**src/rtl/aes_mix_add_round_key_nb_pkg.sv**
```systemverilog
// Shared types, constants and GF(2^8) helpers for the MixColumns/AddRoundKey stage.
package aes_mc_pkg;

  typedef enum logic [2:0] {
    StIdle,
    StRd01,
    StRd23,
    StCap,
    StWr01,
    StWr23,
    StDone
  } state_e;

  // Low byte of the AES field polynomial x^8 + x^4 + x^3 + x + 1.
  localparam logic [7:0]  GfPoly     = 8'h1B;
  localparam logic [31:0] LOCK_CONST = 32'hA5C3_5A3C;

  function automatic logic [7:0] xtime(input logic [7:0] b);
    return {b[6:0], 1'b0} ^ (b[7] ? GfPoly : 8'h00);
  endfunction

  // Only ever called with constant multipliers, so this folds to a small XOR network.
  function automatic logic [7:0] gmul(input logic [7:0] b, input logic [7:0] c);
    logic [7:0] acc;
    logic [7:0] p;
    acc = '0;
    p   = b;
    for (int i = 0; i < 8; i++) begin
      if (c[i]) acc ^= p;
      p = xtime(p);
    end
    return acc;
  endfunction

endpackage

```
**src/rtl/aes_mix_add_round_key_nb_if.sv**
```systemverilog
// Block handshake plus dual-port state memory bus for the mix/add-round-key stage.
interface aes_mix_add_round_key_nb_if #(
  parameter int unsigned NB     = 4,
  parameter int unsigned ADDR_W = $clog2(4 * NB)
) ();
  logic              ap_start;
  logic              ap_done;
  logic              ap_idle;
  logic              ap_ready;
  logic              inv;
  logic              final_rnd;
  logic [32*NB-1:0]  round_key;
  logic [ADDR_W-1:0] statemt_address0;
  logic              statemt_ce0;
  logic              statemt_we0;
  logic [31:0]       statemt_d0;
  logic [31:0]       statemt_q0;
  logic [ADDR_W-1:0] statemt_address1;
  logic              statemt_ce1;
  logic              statemt_we1;
  logic [31:0]       statemt_d1;
  logic [31:0]       statemt_q1;

  // Controller and state memory side.
  modport master (
    output ap_start, inv, final_rnd, round_key, statemt_q0, statemt_q1,
    input  ap_done, ap_idle, ap_ready,
    input  statemt_address0, statemt_ce0, statemt_we0, statemt_d0,
    input  statemt_address1, statemt_ce1, statemt_we1, statemt_d1
  );

  // Round stage side.
  modport slave (
    input  ap_start, inv, final_rnd, round_key, statemt_q0, statemt_q1,
    output ap_done, ap_idle, ap_ready,
    output statemt_address0, statemt_ce0, statemt_we0, statemt_d0,
    output statemt_address1, statemt_ce1, statemt_we1, statemt_d1
  );
endinterface

```
**src/rtl/aes_mix_add_round_key_nb_mix_col.sv**
```systemverilog
// Combinational MixColumns / InvMixColumns of one column; final_rnd passes bytes through.
module aes_mix_col
  import aes_mc_pkg::*;
(
  input  logic [3:0][7:0] col_in,
  input  logic            inv,
  input  logic            final_rnd,
  output logic [3:0][7:0] col_out
);

  logic [3:0][7:0] coef;

  // Row r multiplies col_in[(r+k)%4] by coef[k]: the matrix row rotated by r.
  always_comb begin
    coef    = inv ? {8'h09, 8'h0D, 8'h0B, 8'h0E} : {8'h01, 8'h01, 8'h03, 8'h02};
    col_out = '0;
    for (int r = 0; r < 4; r++) begin
      if (final_rnd) begin
        col_out[r] = col_in[r];
      end else begin
        for (int k = 0; k < 4; k++) begin
          col_out[r] ^= gmul(col_in[2'(r + k)], coef[k]);
        end
      end
    end
  end

endmodule

```
**src/rtl/aes_mix_add_round_key_nb.sv**
```systemverilog
// MixColumns/InvMixColumns + AddRoundKey over an NB-column state held in dual-port memory.
// Columns are mixed in place, two bytes read or written per cycle.
// Optional build macro LOCK_KEY_EN adds a locking_key input folded into every key column.
module aes_mix_add_round_key_nb
  import aes_mc_pkg::*;
#(
  parameter int unsigned NB     = 4,
  parameter int unsigned ADDR_W = $clog2(4 * NB)
) (
  input logic ap_clk,
  input logic ap_rst_n,
`ifdef LOCK_KEY_EN
  input logic [31:0] locking_key,
`endif
  aes_mix_add_round_key_nb_if.slave bus
);

  localparam int unsigned ColW = $clog2(NB);

  state_e            state_q;
  logic [ColW-1:0]   col_q;
  logic              inv_q;
  logic              final_q;
  logic [32*NB-1:0]  key_q;
  logic [3:0][7:0]   a_q;
  logic              done_q;
  logic              idle_q;
  logic              ce0_q, ce1_q, we0_q, we1_q;
  logic [ADDR_W-1:0] addr0_q, addr1_q;
  logic [7:0]        d0_q, d1_q;

  logic [3:0][7:0]   mix_in;
  logic [3:0][7:0]   mix_out;
  logic [3:0][7:0]   res;
  logic [31:0]       key_col;
  logic              unused_q;

  assign unused_q = ^{bus.statemt_q0[31:8], bus.statemt_q1[31:8]};

  // In CAP rows 2/3 are still on the read ports, so feed them straight in to have row 0/1
  // results ready for WR01.
  always_comb begin
    mix_in = a_q;
    if (state_q == StCap) begin
      mix_in[2] = bus.statemt_q0[7:0];
      mix_in[3] = bus.statemt_q1[7:0];
    end
  end

  aes_mix_col u_mix_col (
    .col_in   (mix_in),
    .inv      (inv_q),
    .final_rnd(final_q),
    .col_out  (mix_out)
  );

  // AddRoundKey on the current column.
  always_comb begin
    key_col = key_q[32*int'(col_q) +: 32];
`ifdef LOCK_KEY_EN
    key_col = key_col ^ locking_key ^ LOCK_CONST;
`endif
    for (int r = 0; r < 4; r++) begin
      res[r] = mix_out[r] ^ key_col[31-8*r -: 8];
    end
  end

  // Sequencer with registered memory strobes and handshake outputs.
  always_ff @(posedge ap_clk or negedge ap_rst_n) begin
    if (!ap_rst_n) begin
      state_q <= StIdle;
      col_q   <= '0;
      inv_q   <= 1'b0;
      final_q <= 1'b0;
      key_q   <= '0;
      a_q     <= '0;
      done_q  <= 1'b0;
      idle_q  <= 1'b1;
      ce0_q   <= 1'b0;
      ce1_q   <= 1'b0;
      we0_q   <= 1'b0;
      we1_q   <= 1'b0;
      addr0_q <= '0;
      addr1_q <= '0;
      d0_q    <= '0;
      d1_q    <= '0;
    end else begin
      done_q <= 1'b0;
      ce0_q  <= 1'b0;
      ce1_q  <= 1'b0;
      we0_q  <= 1'b0;
      we1_q  <= 1'b0;
      unique case (state_q)
        StIdle: begin
          if (bus.ap_start) begin
            state_q <= StRd01;
            idle_q  <= 1'b0;
            col_q   <= '0;
            inv_q   <= bus.inv;
            final_q <= bus.final_rnd;
            key_q   <= bus.round_key;
            ce0_q   <= 1'b1;
            ce1_q   <= 1'b1;
            addr0_q <= {{ColW{1'b0}}, 2'd0};
            addr1_q <= {{ColW{1'b0}}, 2'd1};
          end
        end
        StRd01: begin
          state_q <= StRd23;
          ce0_q   <= 1'b1;
          ce1_q   <= 1'b1;
          addr0_q <= {col_q, 2'd2};
          addr1_q <= {col_q, 2'd3};
        end
        StRd23: begin
          state_q <= StCap;
          a_q[0]  <= bus.statemt_q0[7:0];
          a_q[1]  <= bus.statemt_q1[7:0];
        end
        StCap: begin
          state_q <= StWr01;
          a_q[2]  <= bus.statemt_q0[7:0];
          a_q[3]  <= bus.statemt_q1[7:0];
          ce0_q   <= 1'b1;
          ce1_q   <= 1'b1;
          we0_q   <= 1'b1;
          we1_q   <= 1'b1;
          addr0_q <= {col_q, 2'd0};
          addr1_q <= {col_q, 2'd1};
          d0_q    <= res[0];
          d1_q    <= res[1];
        end
        StWr01: begin
          state_q <= StWr23;
          ce0_q   <= 1'b1;
          ce1_q   <= 1'b1;
          we0_q   <= 1'b1;
          we1_q   <= 1'b1;
          addr0_q <= {col_q, 2'd2};
          addr1_q <= {col_q, 2'd3};
          d0_q    <= res[2];
          d1_q    <= res[3];
        end
        StWr23: begin
          if (col_q == ColW'(NB - 1)) begin
            state_q <= StDone;
            done_q  <= 1'b1;
          end else begin
            state_q <= StRd01;
            col_q   <= col_q + 1'b1;
            ce0_q   <= 1'b1;
            ce1_q   <= 1'b1;
            addr0_q <= {col_q + 1'b1, 2'd0};
            addr1_q <= {col_q + 1'b1, 2'd1};
          end
        end
        StDone: begin
          state_q <= StIdle;
          idle_q  <= 1'b1;
        end
        default: state_q <= StIdle;
      endcase
    end
  end

  assign bus.ap_done          = done_q;
  assign bus.ap_ready         = done_q;
  assign bus.ap_idle          = idle_q;
  assign bus.statemt_address0 = addr0_q;
  assign bus.statemt_ce0      = ce0_q;
  assign bus.statemt_we0      = we0_q;
  assign bus.statemt_d0       = {24'h0, d0_q};
  assign bus.statemt_address1 = addr1_q;
  assign bus.statemt_ce1      = ce1_q;
  assign bus.statemt_we1      = we1_q;
  assign bus.statemt_d1       = {24'h0, d1_q};

endmodule

```
**src/flat_wrapper.sv**
```systemverilog
// flat-port wrapper written by rule: the top's interface ports become plain ports
module aes_mix_add_round_key_nb_flat import aes_mc_pkg::*;
#(
  parameter int unsigned NB     = 4,
  parameter int unsigned ADDR_W = $clog2(4 * NB)
)
  (ap_clk, ap_rst_n, bus_ap_start, bus_inv, bus_final_rnd, bus_round_key, bus_statemt_q0, bus_statemt_q1, bus_ap_done, bus_ap_idle, bus_ap_ready, bus_statemt_address0, bus_statemt_ce0, bus_statemt_we0, bus_statemt_d0, bus_statemt_address1, bus_statemt_ce1, bus_statemt_we1, bus_statemt_d1);
  aes_mix_add_round_key_nb_if #(.NB(NB), .ADDR_W(ADDR_W)) bus_i ();
  input logic ap_clk;
  input logic ap_rst_n;
  input wire logic [$bits(bus_i.ap_start)-1:0] bus_ap_start;
  input wire logic [$bits(bus_i.inv)-1:0] bus_inv;
  input wire logic [$bits(bus_i.final_rnd)-1:0] bus_final_rnd;
  input wire logic [$bits(bus_i.round_key)-1:0] bus_round_key;
  input wire logic [$bits(bus_i.statemt_q0)-1:0] bus_statemt_q0;
  input wire logic [$bits(bus_i.statemt_q1)-1:0] bus_statemt_q1;
  output wire logic [$bits(bus_i.ap_done)-1:0] bus_ap_done;
  output wire logic [$bits(bus_i.ap_idle)-1:0] bus_ap_idle;
  output wire logic [$bits(bus_i.ap_ready)-1:0] bus_ap_ready;
  output wire logic [$bits(bus_i.statemt_address0)-1:0] bus_statemt_address0;
  output wire logic [$bits(bus_i.statemt_ce0)-1:0] bus_statemt_ce0;
  output wire logic [$bits(bus_i.statemt_we0)-1:0] bus_statemt_we0;
  output wire logic [$bits(bus_i.statemt_d0)-1:0] bus_statemt_d0;
  output wire logic [$bits(bus_i.statemt_address1)-1:0] bus_statemt_address1;
  output wire logic [$bits(bus_i.statemt_ce1)-1:0] bus_statemt_ce1;
  output wire logic [$bits(bus_i.statemt_we1)-1:0] bus_statemt_we1;
  output wire logic [$bits(bus_i.statemt_d1)-1:0] bus_statemt_d1;
  assign bus_i.ap_start = bus_ap_start;
  assign bus_i.inv = bus_inv;
  assign bus_i.final_rnd = bus_final_rnd;
  assign bus_i.round_key = bus_round_key;
  assign bus_i.statemt_q0 = bus_statemt_q0;
  assign bus_i.statemt_q1 = bus_statemt_q1;
  assign bus_ap_done = bus_i.ap_done;
  assign bus_ap_idle = bus_i.ap_idle;
  assign bus_ap_ready = bus_i.ap_ready;
  assign bus_statemt_address0 = bus_i.statemt_address0;
  assign bus_statemt_ce0 = bus_i.statemt_ce0;
  assign bus_statemt_we0 = bus_i.statemt_we0;
  assign bus_statemt_d0 = bus_i.statemt_d0;
  assign bus_statemt_address1 = bus_i.statemt_address1;
  assign bus_statemt_ce1 = bus_i.statemt_ce1;
  assign bus_statemt_we1 = bus_i.statemt_we1;
  assign bus_statemt_d1 = bus_i.statemt_d1;
  aes_mix_add_round_key_nb #(.NB(NB), .ADDR_W(ADDR_W)) u_core (.ap_clk(ap_clk), .ap_rst_n(ap_rst_n), .bus(bus_i));
endmodule
```
**config.mk**
```make
export PLATFORM = asap7
export DESIGN_NAME = aes_mix_add_round_key_nb_flat
export DESIGN_NICKNAME = d
export VERILOG_FILES = /design/src/rtl/aes_mix_add_round_key_nb_pkg.sv /design/src/rtl/aes_mix_add_round_key_nb_if.sv /design/src/rtl/aes_mix_add_round_key_nb_mix_col.sv /design/src/rtl/aes_mix_add_round_key_nb.sv /design/src/flat_wrapper.sv
export SDC_FILE = /design/constraint.sdc
export NUM_CORES = 1
export LEC_CHECK = 0
export BUFFER_PORTS_ARGS = -buffer_cell BUFx4_ASAP7_75t_R
export CAP_MARGIN = 20
export CORE_ASPECT_RATIO = 0.9
export CORE_MARGIN = 1.5
export CORE_UTILIZATION = 24
export CORNER = BC
export CTS_CLUSTER_DIAMETER = 50
export DETAILED_ROUTE_END_ITERATION = 8
export GPL_ROUTABILITY_DRIVEN = 0
export SKIP_CTS_REPAIR_TIMING = 1
export SLEW_MARGIN = 0
export SYNTH_ARGS = -nofsm -noshare
export SYNTH_HDL_FRONTEND = slang
export SYNTH_SLANG_ARGS = --single-unit
```
**constraint.sdc**
```tcl
# times in ps, capacitances in fF
create_clock -name ap_clk -period 370 [get_ports ap_clk]
set_input_delay 92.5 -clock ap_clk [delete_from_list [all_inputs] [get_ports ap_clk]]
set_output_delay 92.5 -clock ap_clk [all_outputs]
set_load 1 [all_outputs]
```
==> results.py, run 1 <==
metrics = {
    "floorplanning": {
        "die_x_um": 31.5,
        "start_util_pct": 24.3,
        "dieArea_um2": 902,
        "ios": 276,
        "rows": 94,
        "die_y_um": 28.6,
        "core_area_um2": 722,
    },
    "layout": {
        "n_antenna_cell": 0,
        "fillCellCount": 3271,
        "layout.nets": 1754,
        "area_growth_pct": 19.5,
        "drive_above_1_share_pct": 30.6,
    },
    "power_and_ir_drop": {
        "p_clk_share_pct": 11.9,
        "seqPwrFrac_pct": 24.2,
        "vdd_drop_max_uv": 9940,
        "p_int_mw": 4.24,
        "powerDensity_nw_per_um2": 33100,
        "power_leakage_nw": 110,
        "total_power_mw": 6.93,
        "p_sw_share_pct": 38.8,
        "p_switching_mw": 2.68,
        "combinationalPowerShare_pct": 63.9,
    },
    "place": {
        "portBuffers": 178,
        "dp_slack_ps": 71.2,
        "dpl.hpwl_um": 3710,
    },
    "synth": {
        "async_flop_share_pct": 100,
        "synth.avg_cell_area_um2": 0.141,
        "synthFlopType": "DFFASRHQNx1",
        "ys_ff_latch": 191,
        "synthDistinctLibCells": 49,
        "ys_warn_count": 1,
        "yosysSeqAreaShare_pct": 41.3,
        "synth_cells": 1246,
        "netlist_area_um2": 175,
    },
    "clock_tree": {
        "cts-htree-levels": 4,
        "cts_tree": "done",
        "cts_buffers": 17,
        "path_clk_slew_ps": 11,
        "clk_latency_ps": 66,
        "root_buffer": "BUFx8",
        "clock_sinks": 191,
        "clockBufferDepth": 2,
    },
    "outcome": {
        "status": "finished clean",
    },
    "worst_setup_path": {
        "cpPeakStageDelay_ps": 69,
        "crit_top_cell": "AO21x1",
        "crit_required_ps": 415,
        "critPathCaptureType": "flip-flop",
        "critical_path.startpoint_type": "flip-flop",
        "cp_cell_sequence": "INVx1 > AND3x1 > BUFx3 > NOR2x1 > AO21x1 > NOR2x1 > AO21x1 > XNOR2x2 > AO21x1",
        "cpMaxStageDelayCell": "DFFASRHQNx1",
        "critPathTopFamily": "buffers and inverters",
        "critPathMaxFanout": 34,
        "crit_type": "reg2reg",
        "worst-path-buf-inv": 2,
        "crit_arrival_ps": 352,
    },
    "detailed_routing": {
        "via_per_inst": 6.82,
        "route.vias.total": 12300,
        "drt-wirelength-per-cell_um": 2.66,
        "drt-initial-drc-count": 316,
        "dr_wl_m3_um": 2080,
        "drc_errors": 0,
        "wl_m2_um": 1960,
        "drt_wl_total_um": 4800,
        "dr.pass1.iters": 5,
        "dr_wl_m4_um": 549,
        "postRouteAntennaNets": 0,
    },
    "sta": {
        "slew_headroom_pct": 45.9,
        "fmax_mhz": 3260,
        "skew_ps": 9.86,
        "min_period_over_period_pct": 83.0,
        "rsz0062_at_grt": "no",
        "tightest_slew_ps": 173,
        "setup_tns_ps": 0,
        "finalWorstSetupSlack_ps": 63.0,
        "layout_min_cycle_time_ps": 307,
        "finalSetupViolations": 0,
        "final_hold_viol_count": 0,
        "drv_slew": 0,
    },
    "global_routing": {
        "grt_max_degree": 67,
        "global_route.usage.total_pct": 6.36,
        "grt_pass1_vias": 10900,
        "grt_first_pass_wirelength_um": 6970,
        "overflow": 0,
    },
    "flow_run": {
        "max_cap_violations": 0,
    },
    "min_path": {
        "min-delay-path-class": "reg2reg",
    },
}
-- power groups by stage --
stage	Combinational [mW]	Sequential, mW	Clock (mW)
after floorplan	4.05	1.56	0
after global placement	4.39	1.69	0
after detailed placement	4.42	1.69	0
after CTS	4.43	1.68	0.835
after global routing	4.60	1.70	0.861
final	4.43	1.68	0.823
-- through the flow --
step	area (um^2)	util [%]	hold slack [ps]	instances
after floorplan	186	-	36.0	1484
final	210	29.0	38.4	1806
after CTS	210	29.0	38.5	1806
after global routing	210	29.0	39.4	1806
after global placement	202	27.9	38.6	1774
after detailed placement	202	27.9	38.2	1774
-- layer usage --
metal	global-route usage [%]	vias up	part of all wire [%]
M1	-	4391	-
M2	15.2	6933	41
M3	11.3	820	43
M4	3.04	172	11
M5	1.89	4	4.1
M6	0	0	0.021
M7	0	-	0
-- final timing paths --
kind / endpoint / start / slack [ps] / cells after the start
worst min register to register: u_core.bus.statemt_address1[0] / u_core.bus.statemt_address1[0] / 38 / 1
min in group asynchronous: u_core.a_q[0] / ap_rst_n / 47 / 1
worst max register to register: u_core.d0_q[0] / u_core.state_q[0] / 63 / 9
max in group asynchronous: u_core.key_q[111] / ap_rst_n / 234 / 2
worst min-delay path: u_core.bus.statemt_address1[0] / u_core.bus.statemt_address1[0] / 38 / 1
worst max-delay path: u_core.d0_q[0] / u_core.state_q[0] / 63 / 9
-- state kept, by name, indices dropped and copies added, names as in the netlist --
name                         cells
u_core.inv_q                     1
u_core.bus.ap_idle               1
u_core.a_q                      32
u_core.col_q                     2
u_core.key_q                   128
u_core.d1_q                      8
u_core.bus.statemt_address1      3
u_core.bus.ap_done               1
u_core.bus.statemt_address0      1
u_core.bus.statemt_ce1           1
u_core.state_q                   3
u_core.d0_q                      8
u_core.bus.statemt_we1           1
u_core.final_q                   1
-- cell usage after synthesis, types with 2 or more instances --
cell type	n	area share, %
AND2x2	28	1.4
AND3x1	41	2.0
AND4x1	7	0.41
AO211x2	3	0.40
AO21x1	219	11
AO221x1	4	0.33
AO31x2	3	0.40
AOI211x1	3	0.30
AOI21x1	3	0.20
AOI221x1	2	0.23
AOI22x1	3	0.25
BUFx2	128	5.3
BUFx3	9	0.45
BUFx4f	5	0.33
BUFx8	4	0.40
DFFASRHQNx1	191	41
INVx1	72	1.8
NAND2x1	63	3.1
NAND3x1	3	0.27
NOR2x1	143	7.1
OA211x2	43	2.9
OA21x2	28	1.6
OA33x2	2	0.17
OAI21x1	37	2.5
OR2x2	46	2.3
OR3x1	11	0.55
OR4x1	8	0.47
XNOR2x1	33	3.3
XNOR2x2	56	5.1
XOR2x2	29	2.7
-- final cells by class --
cell class / count / area [um^2] / area share [%]
clock buffers: 20 / 5.69 / 2.71
repair buffers: 204 / 21.0 / 10.0
multi-input cells: 831 / 87.7 / 41.9
tie cells: 240 / 10.5 / 5.01
well taps: 236 / 6.88 / 3.28
inverters: 72 / 3.15 / 1.50
flip-flops and latches: 191 / 72.4 / 34.5
clock inverters: 12 / 2.26 / 1.08
-- kinds of logic after synthesis --
| group | after synthesis | share of synthesized area, % |
|---|---|---|
| AO/OA/AOI/OAI | 358 | 20.8 |
| AND/OR/NAND/NOR | 354 | 18.0 |
| buffers and inverters | 222 | 8.70 |
| flip-flops | 191 | 41.3 |
| XOR/XNOR | 119 | 11.2 |
| other | 2 | 0.0499 |
-- cells in the final DEF, fill, tap and decap left out, types with 43 or more instances in the layout --
master / n
BUFx4: 178
TIEHIx1: 191
DFFASRHQNx1: 191
NOR2x1: 143
NAND2x1: 63
AO21x1: 219
OR2x2: 46
OA211x2: 43
INVx1: 72
XNOR2x2: 56
TIELOx1: 49
Power figures use the tool's default switching activity.
==> inputs of run 2 (changes only) <==
==> constraint.sdc (replaced) <==
# times in ps, capacitances in fF
create_clock -name ap_clk -period 280 [get_ports ap_clk]
set_input_delay 70 -clock ap_clk [delete_from_list [all_inputs] [get_ports ap_clk]]
set_output_delay 70 -clock ap_clk [all_outputs]
set_load 1 [all_outputs]
==> results.py, run 2 (synthesis gave the netlist of run 1 again) <==
metrics = {
    "outcome": {
        "status": "finished clean",
    },
    "power_and_ir_drop": {
        "vdd_drop_max_uv": 13800,
        "seqPwrFrac_pct": 23.0,
        "p_int_mw": 5.70,
        "powerDensity_nw_per_um2": 43700,
        "p_clk_share_pct": 11.6,
        "p_switching_mw": 3.56,
        "combinationalPowerShare_pct": 65.4,
        "p_sw_share_pct": 38.5,
        "total_power_mw": 9.26,
        "power_leakage_nw": 114,
    },
    "global_routing": {
        "grt_first_pass_wirelength_um": 7090,
        "global_route.usage.total_pct": 6.46,
        "grt_max_degree": 62,
        "overflow": 0,
        "grt_pass1_vias": 11000,
    },
    "sta": {
        "fmax_mhz": 3720,
        "tightest_slew_ps": 132,
        "finalSetupViolations": 0,
        "layout_min_cycle_time_ps": 269,
        "finalWorstSetupSlack_ps": 11.3,
        "rsz0062_at_grt": "no",
        "final_hold_viol_count": 0,
        "drv_slew": 0,
        "min_period_over_period_pct": 96.0,
        "skew_ps": 6.81,
        "slew_headroom_pct": 58.6,
        "setup_tns_ps": 0,
    },
    "layout": {
        "largestRegisters": "u_core.key_q: 128 flops, u_core.a_q: 32 flops",
        "drive_above_1_share_pct": 32.0,
        "final_core_util_pct": 29.3,
        "mostFrequentLayoutCells": "AO21x1, DFFASRHQNx1, TIEHIx1",
        "final_area_um2": 212,
        "regMostFlops": "u_core.key_q",
        "n_antenna_cell": 0,
        "final_common_cell": "AO21x1",
        "area_growth_pct": 20.8,
        "fillCellCount": 3293,
        "layout.nets": 1786,
        "largest_reg_flops": 128,
    },
    "clock_tree": {
        "path_clk_slew_ps": 11,
        "root_buffer": "BUFx8",
        "cts_buffers": 17,
        "cts-htree-levels": 4,
        "clk_latency_ps": 64,
        "clock_sinks": 191,
        "cts_tree": "done",
        "clockBufferDepth": 2,
    },
    "worst_setup_path": {
        "critPathMaxFanout": 8,
        "cpMaxStageDelayCell": "DFFASRHQNx1",
        "crit_top_cell": "XNOR2x1",
        "critPathCaptureType": "flip-flop",
        "worst-path-buf-inv": 1,
        "crit_arrival_ps": 313,
        "critPathTopFamily": "XOR/XNOR gates",
        "critical_path.startpoint_type": "flip-flop",
        "crit_required_ps": 324,
        "cp_cell_sequence": "BUFx6f > XNOR2x2 > XNOR2x1 > XNOR2x1 > OR2x2 > XNOR2x1 > OA211x2 > OA33x2 > AOI21x1",
        "cpPeakStageDelay_ps": 50,
        "crit_type": "reg2reg",
    },
    "detailed_routing": {
        "route.vias.total": 12400,
        "dr.pass1.iters": 4,
        "drt-initial-drc-count": 327,
        "drt-wirelength-per-cell_um": 2.65,
        "via_per_inst": 6.75,
        "postRouteAntennaNets": 0,
        "drc_errors": 0,
        "drt_wl_total_um": 4860,
    },
    "floorplanning": {
        "die_x_um": 31.5,
        "dieArea_um2": 902,
        "start_util_pct": 24.3,
        "ios": 276,
        "core_area_um2": 722,
        "rows": 94,
        "die_y_um": 28.6,
    },
    "place": {
        "placed_area_um2": 205,
        "portBuffers": 178,
        "dpl.hpwl_um": 3820,
        "dp_slack_ps": 20.0,
    },
    "flow_run": {
        "max_cap_violations": 0,
    },
    "min_path": {
        "min-delay-path-class": "in2async",
    },
}
-- run 2: cell count changes in the layout (fill, tap and decap cells not counted), moves of 2 or more --
cell	previous run	this run
BUFx3	17	42
BUFx6f	9	16
INVx4	6	1
INVx5	0	5
CKINVDCx5p33	3	0
CKINVDCx6p67	2	0
-- run 2: cell type report --
type	instances	area (um^2)	area share, %
Multi-Input combinational cell	831	87.7	41.4
Sequential cell	191	72.4	34.2
Timing Repair Buffer	236	24.2	11.4
Tie cell	240	10.5	4.96
Tap cell	236	6.88	3.25
Clock buffer	22	5.93	2.80
Inverter	72	3.15	1.49
Clock inverter	9	1.06	0.502
-- run 2: layer usage --
metal | up-vias | global-route usage, % | wire length (um)
M1 | 4453 | - | -
M2 | 6924 | 16.2 | 2000
M3 | 868 | 11.4 | 2130
M4 | 157 | 2.62 | 551
M5 | 2 | 1.66 | 172
M6 | 2 | 0 | 0
M7 | - | 0 | 0
-- run 2: worst paths after layout --
kind	cells after the start	slack, ps	endpoint	from
max reg2reg	9	11	u_core.d1_q[6]	u_core.a_q[15]
max in group asynchronous	2	170	u_core.key_q[86]	ap_rst_n
min	1	14	u_core.a_q[16]	ap_rst_n
min in group ap_clk	2	24	u_core.key_q[48]	bus_round_key[48]
min reg2reg	1	38	u_core.bus.statemt_address1[0]	u_core.bus.statemt_address1[0]
max	9	11	u_core.d1_q[6]	u_core.a_q[15]
-- run 2: through the flow --
step	cells	hold WS (ps)
6_report	1837	14.4
3_5_place_dp	1806	37.9
3_3_place_gp	1806	38.4
4_1_cts	1837	12.4
5_1_grt	1837	10.4
2_1_floorplan	1484	36.0
-- run 2: worst reg2reg max path, delay by kind of cell (launching register included) --
kind / cells / stage delay, ps
AOI/OAI and AO/OA: 3 / 60
DFF: 1 / 50
buffers and inverters: 1 / 21
xor gates and xnor gates: 4 / 98
and+or+nand+nor: 1 / 22
-- run 2: power by group through the flow --
| stage | clock network (mW) | logic (mW) | registers, mW |
|---|---|---|---|
| final | 1.08 | 6.05 | 2.13 |
| after global placement | 0 | 6.01 | 2.15 |
| after CTS | 1.09 | 6.06 | 2.13 |
| after global routing | 1.13 | 6.29 | 2.16 |
| after floorplan | 0 | 5.35 | 2.07 |
| after detailed placement | 0 | 6.04 | 2.15 |
==> inputs of run 3 (changes only) <==
--- a/config.mk
+++ b/config.mk
@@ -5,6 +5,7 @@
 export SDC_FILE = /design/constraint.sdc
 export NUM_CORES = 1
 export LEC_CHECK = 0
+export ABC_AREA = 1
 export BUFFER_PORTS_ARGS = -buffer_cell BUFx4_ASAP7_75t_R
 export CAP_MARGIN = 20
 export CORE_ASPECT_RATIO = 0.9
==> results.py, run 3 <==
metrics = {
    "min_path": {
        "min-delay-path-class": "in2reg",
    },
    "worst_setup_path": {
        "critPathMaxFanout": 7,
        "crit_arrival_ps": 329,
        "crit_type": "reg2reg",
        "crit_required_ps": 324,
        "critical_path.startpoint_type": "flip-flop",
        "critPathCaptureType": "flip-flop",
    },
    "global_routing": {
        "grt_max_degree": 78,
        "overflow": 0,
        "global_route.usage.total_pct": 6.56,
        "grt_first_pass_wirelength_um": 7660,
        "grt_pass1_vias": 12500,
    },
    "sta": {
        "finalWorstSetupSlack_ps": -5.04,
        "skew_ps": 28.0,
        "final_hold_viol_count": 0,
        "fmax_mhz": 3510,
        "rsz0062_at_grt": "yes",
        "holdWs_ps": 8.28,
        "slew_headroom_pct": 60.8,
        "finalSetupViolations": 5,
        "min_period_over_period_pct": 102,
        "drv_slew": 0,
        "layout_min_cycle_time_ps": 285,
        "tightest_slew_ps": 125,
    },
    "synth": {
        "netlist_area_um2": 189,
        "yosysTopAreaCell": "DFFASRHQNx1",
        "synth.avg_cell_area_um2": 0.131,
        "ys_warn_count": 1,
        "yosysMostFrequentCell": "INVx1",
        "synthDistinctLibCells": 39,
        "async_flop_share_pct": 100,
        "synth_commonest_cells": "INVx1, AO21x1, DFFASRHQNx1",
        "yosys-top-cells-area": "DFFASRHQNx1, AO21x1, XOR2x2",
        "ys_ff_latch": 191,
        "synth_cells": 1440,
        "synthFlopType": "DFFASRHQNx1",
        "yosysSeqAreaShare_pct": 38.3,
        "synth_top_area_share_pct": 38.3,
    },
    "layout": {
        "largestRegisters": "u_core.key_q: 128 flops, u_core.a_q: 32 flops",
        "final_area_um2": 230,
        "regMostFlops": "u_core.key_q",
        "drive_above_1_share_pct": 29.3,
        "mostFrequentLayoutCells": "INVx1, AO21x1, DFFASRHQNx1, TIEHIx1, BUFx4",
        "layout.nets": 2005,
        "largest_reg_flops": 128,
        "n_antenna_cell": 0,
        "area_growth_pct": 21.6,
        "final_common_cell": "INVx1",
    },
    "detailed_routing": {
        "via_per_inst": 6.76,
        "drt-wirelength-per-cell_um": 2.57,
        "dr_wl_m3_um": 2560,
        "wl_m2_um": 2050,
        "route.vias.total": 14000,
        "dr_wl_m4_um": 527,
        "postRouteAntennaNets": 0,
        "drt_wl_total_um": 5320,
        "drt-initial-drc-count": 363,
        "dr.pass1.iters": 4,
        "drc_errors": 0,
    },
    "clock_tree": {
        "path_clk_slew_ps": 14,
        "clock_sinks": 191,
        "clk_latency_ps": 80,
        "root_buffer": "BUFx8",
        "cts_tree": "done",
        "cts-htree-levels": 4,
        "cts_buffers": 17,
        "clockBufferDepth": 2,
    },
    "floorplanning": {
        "die_y_um": 29.6,
        "ios": 276,
        "die_x_um": 32.6,
        "core_area_um2": 782,
        "dieArea_um2": 964,
        "rows": 98,
        "start_util_pct": 24.2,
    },
    "place": {
        "dpl.hpwl_um": 4290,
        "portBuffers": 178,
        "placed_area_um2": 218,
    },
    "outcome": {
        "status": "finished, violations left",
        "violations": "setup timing",
    },
    "flow_run": {
        "max_cap_violations": 0,
    },
}
run 3: area by class of cell:
type                            instances  area, um^2
Timing Repair Buffer                  266        26.9
Tie cell                              240        10.5
Tap cell                              246        7.17
Fill cell                            3561         552
Clock buffer                           19        5.45
Inverter                              210        9.46
Multi-Input combinational cell        882        94.8
Sequential cell                       191        72.4
Clock inverter                         13        2.90
run 3: path summary, 6_finish.rpt:
path	slack, ps	startpoint	to	cells past startpoint
max reg2reg	-5	u_core.a_q[7]	u_core.d1_q[5]	11
min	8	bus_statemt_q0[3]	u_core.a_q[3]	2
min in group asynchronous	10	ap_rst_n	u_core.a_q[8]	1
min reg2reg	39	u_core.bus.statemt_address1[0]	u_core.bus.statemt_address1[0]	1
max in group asynchronous	178	ap_rst_n	u_core.d1_q[0]	2
max	-5	u_core.a_q[7]	u_core.d1_q[5]	11
run 3: metal layers:
metal	global-route usage (%)	share of wire [%]
M7	0	0
M2	14.9	38
M6	0	0
M4	2.45	9.9
M3	13.1	48
M5	1.63	3.5
run 3: kinds of logic (layout without fill, tap and decap cells):
logic type / after synthesis / after routing / share of synthesized area, %
AO/OA/AOI/OAI: 428 / 428 / 23.4
AND/OR/NAND/NOR: 330 / 330 / 16.0
flip-flops: 191 / 191 / 38.3
XOR/XNOR: 124 / 124 / 10.6
buffers and inverters: 365 / 508 / 11.5
other: 2 / 240 / 0.0463
run 3: per-stage QoR:
| step | utilization, % | instances | setup slack, ps | TNS, ps |
|---|---|---|---|---|
| after global routing | 29.4 | 2067 | -6.75 | -39.1 |
| after floorplan | - | 1678 | 29.3 | 0 |
| after detailed placement | 27.9 | 2007 | 14.1 | 0 |
| final | 29.4 | 2067 | -5.04 | -13.4 |
| after CTS | 29.0 | 2039 | 9.59 | 0 |
| after global placement | 27.9 | 2007 | 15.6 | 0 |
run 3: worst max-delay path, stage by stage, from the launching register on:
cell	delay, ps
DFFASRHQNx1	43
BUFx6f	18
XOR2x2	33
XOR2x2	32
NAND2x2	15
XOR2x1	21
XOR2x2	28
AND2x4	14
OAI21x1	8
AOI21x1	11
OAI21x1	13
NAND2x2	9
Power of run 3 is left out: the tool's default activity adds up to more than one toggle a clock period on the data nets, which glitch-free logic cannot reach.
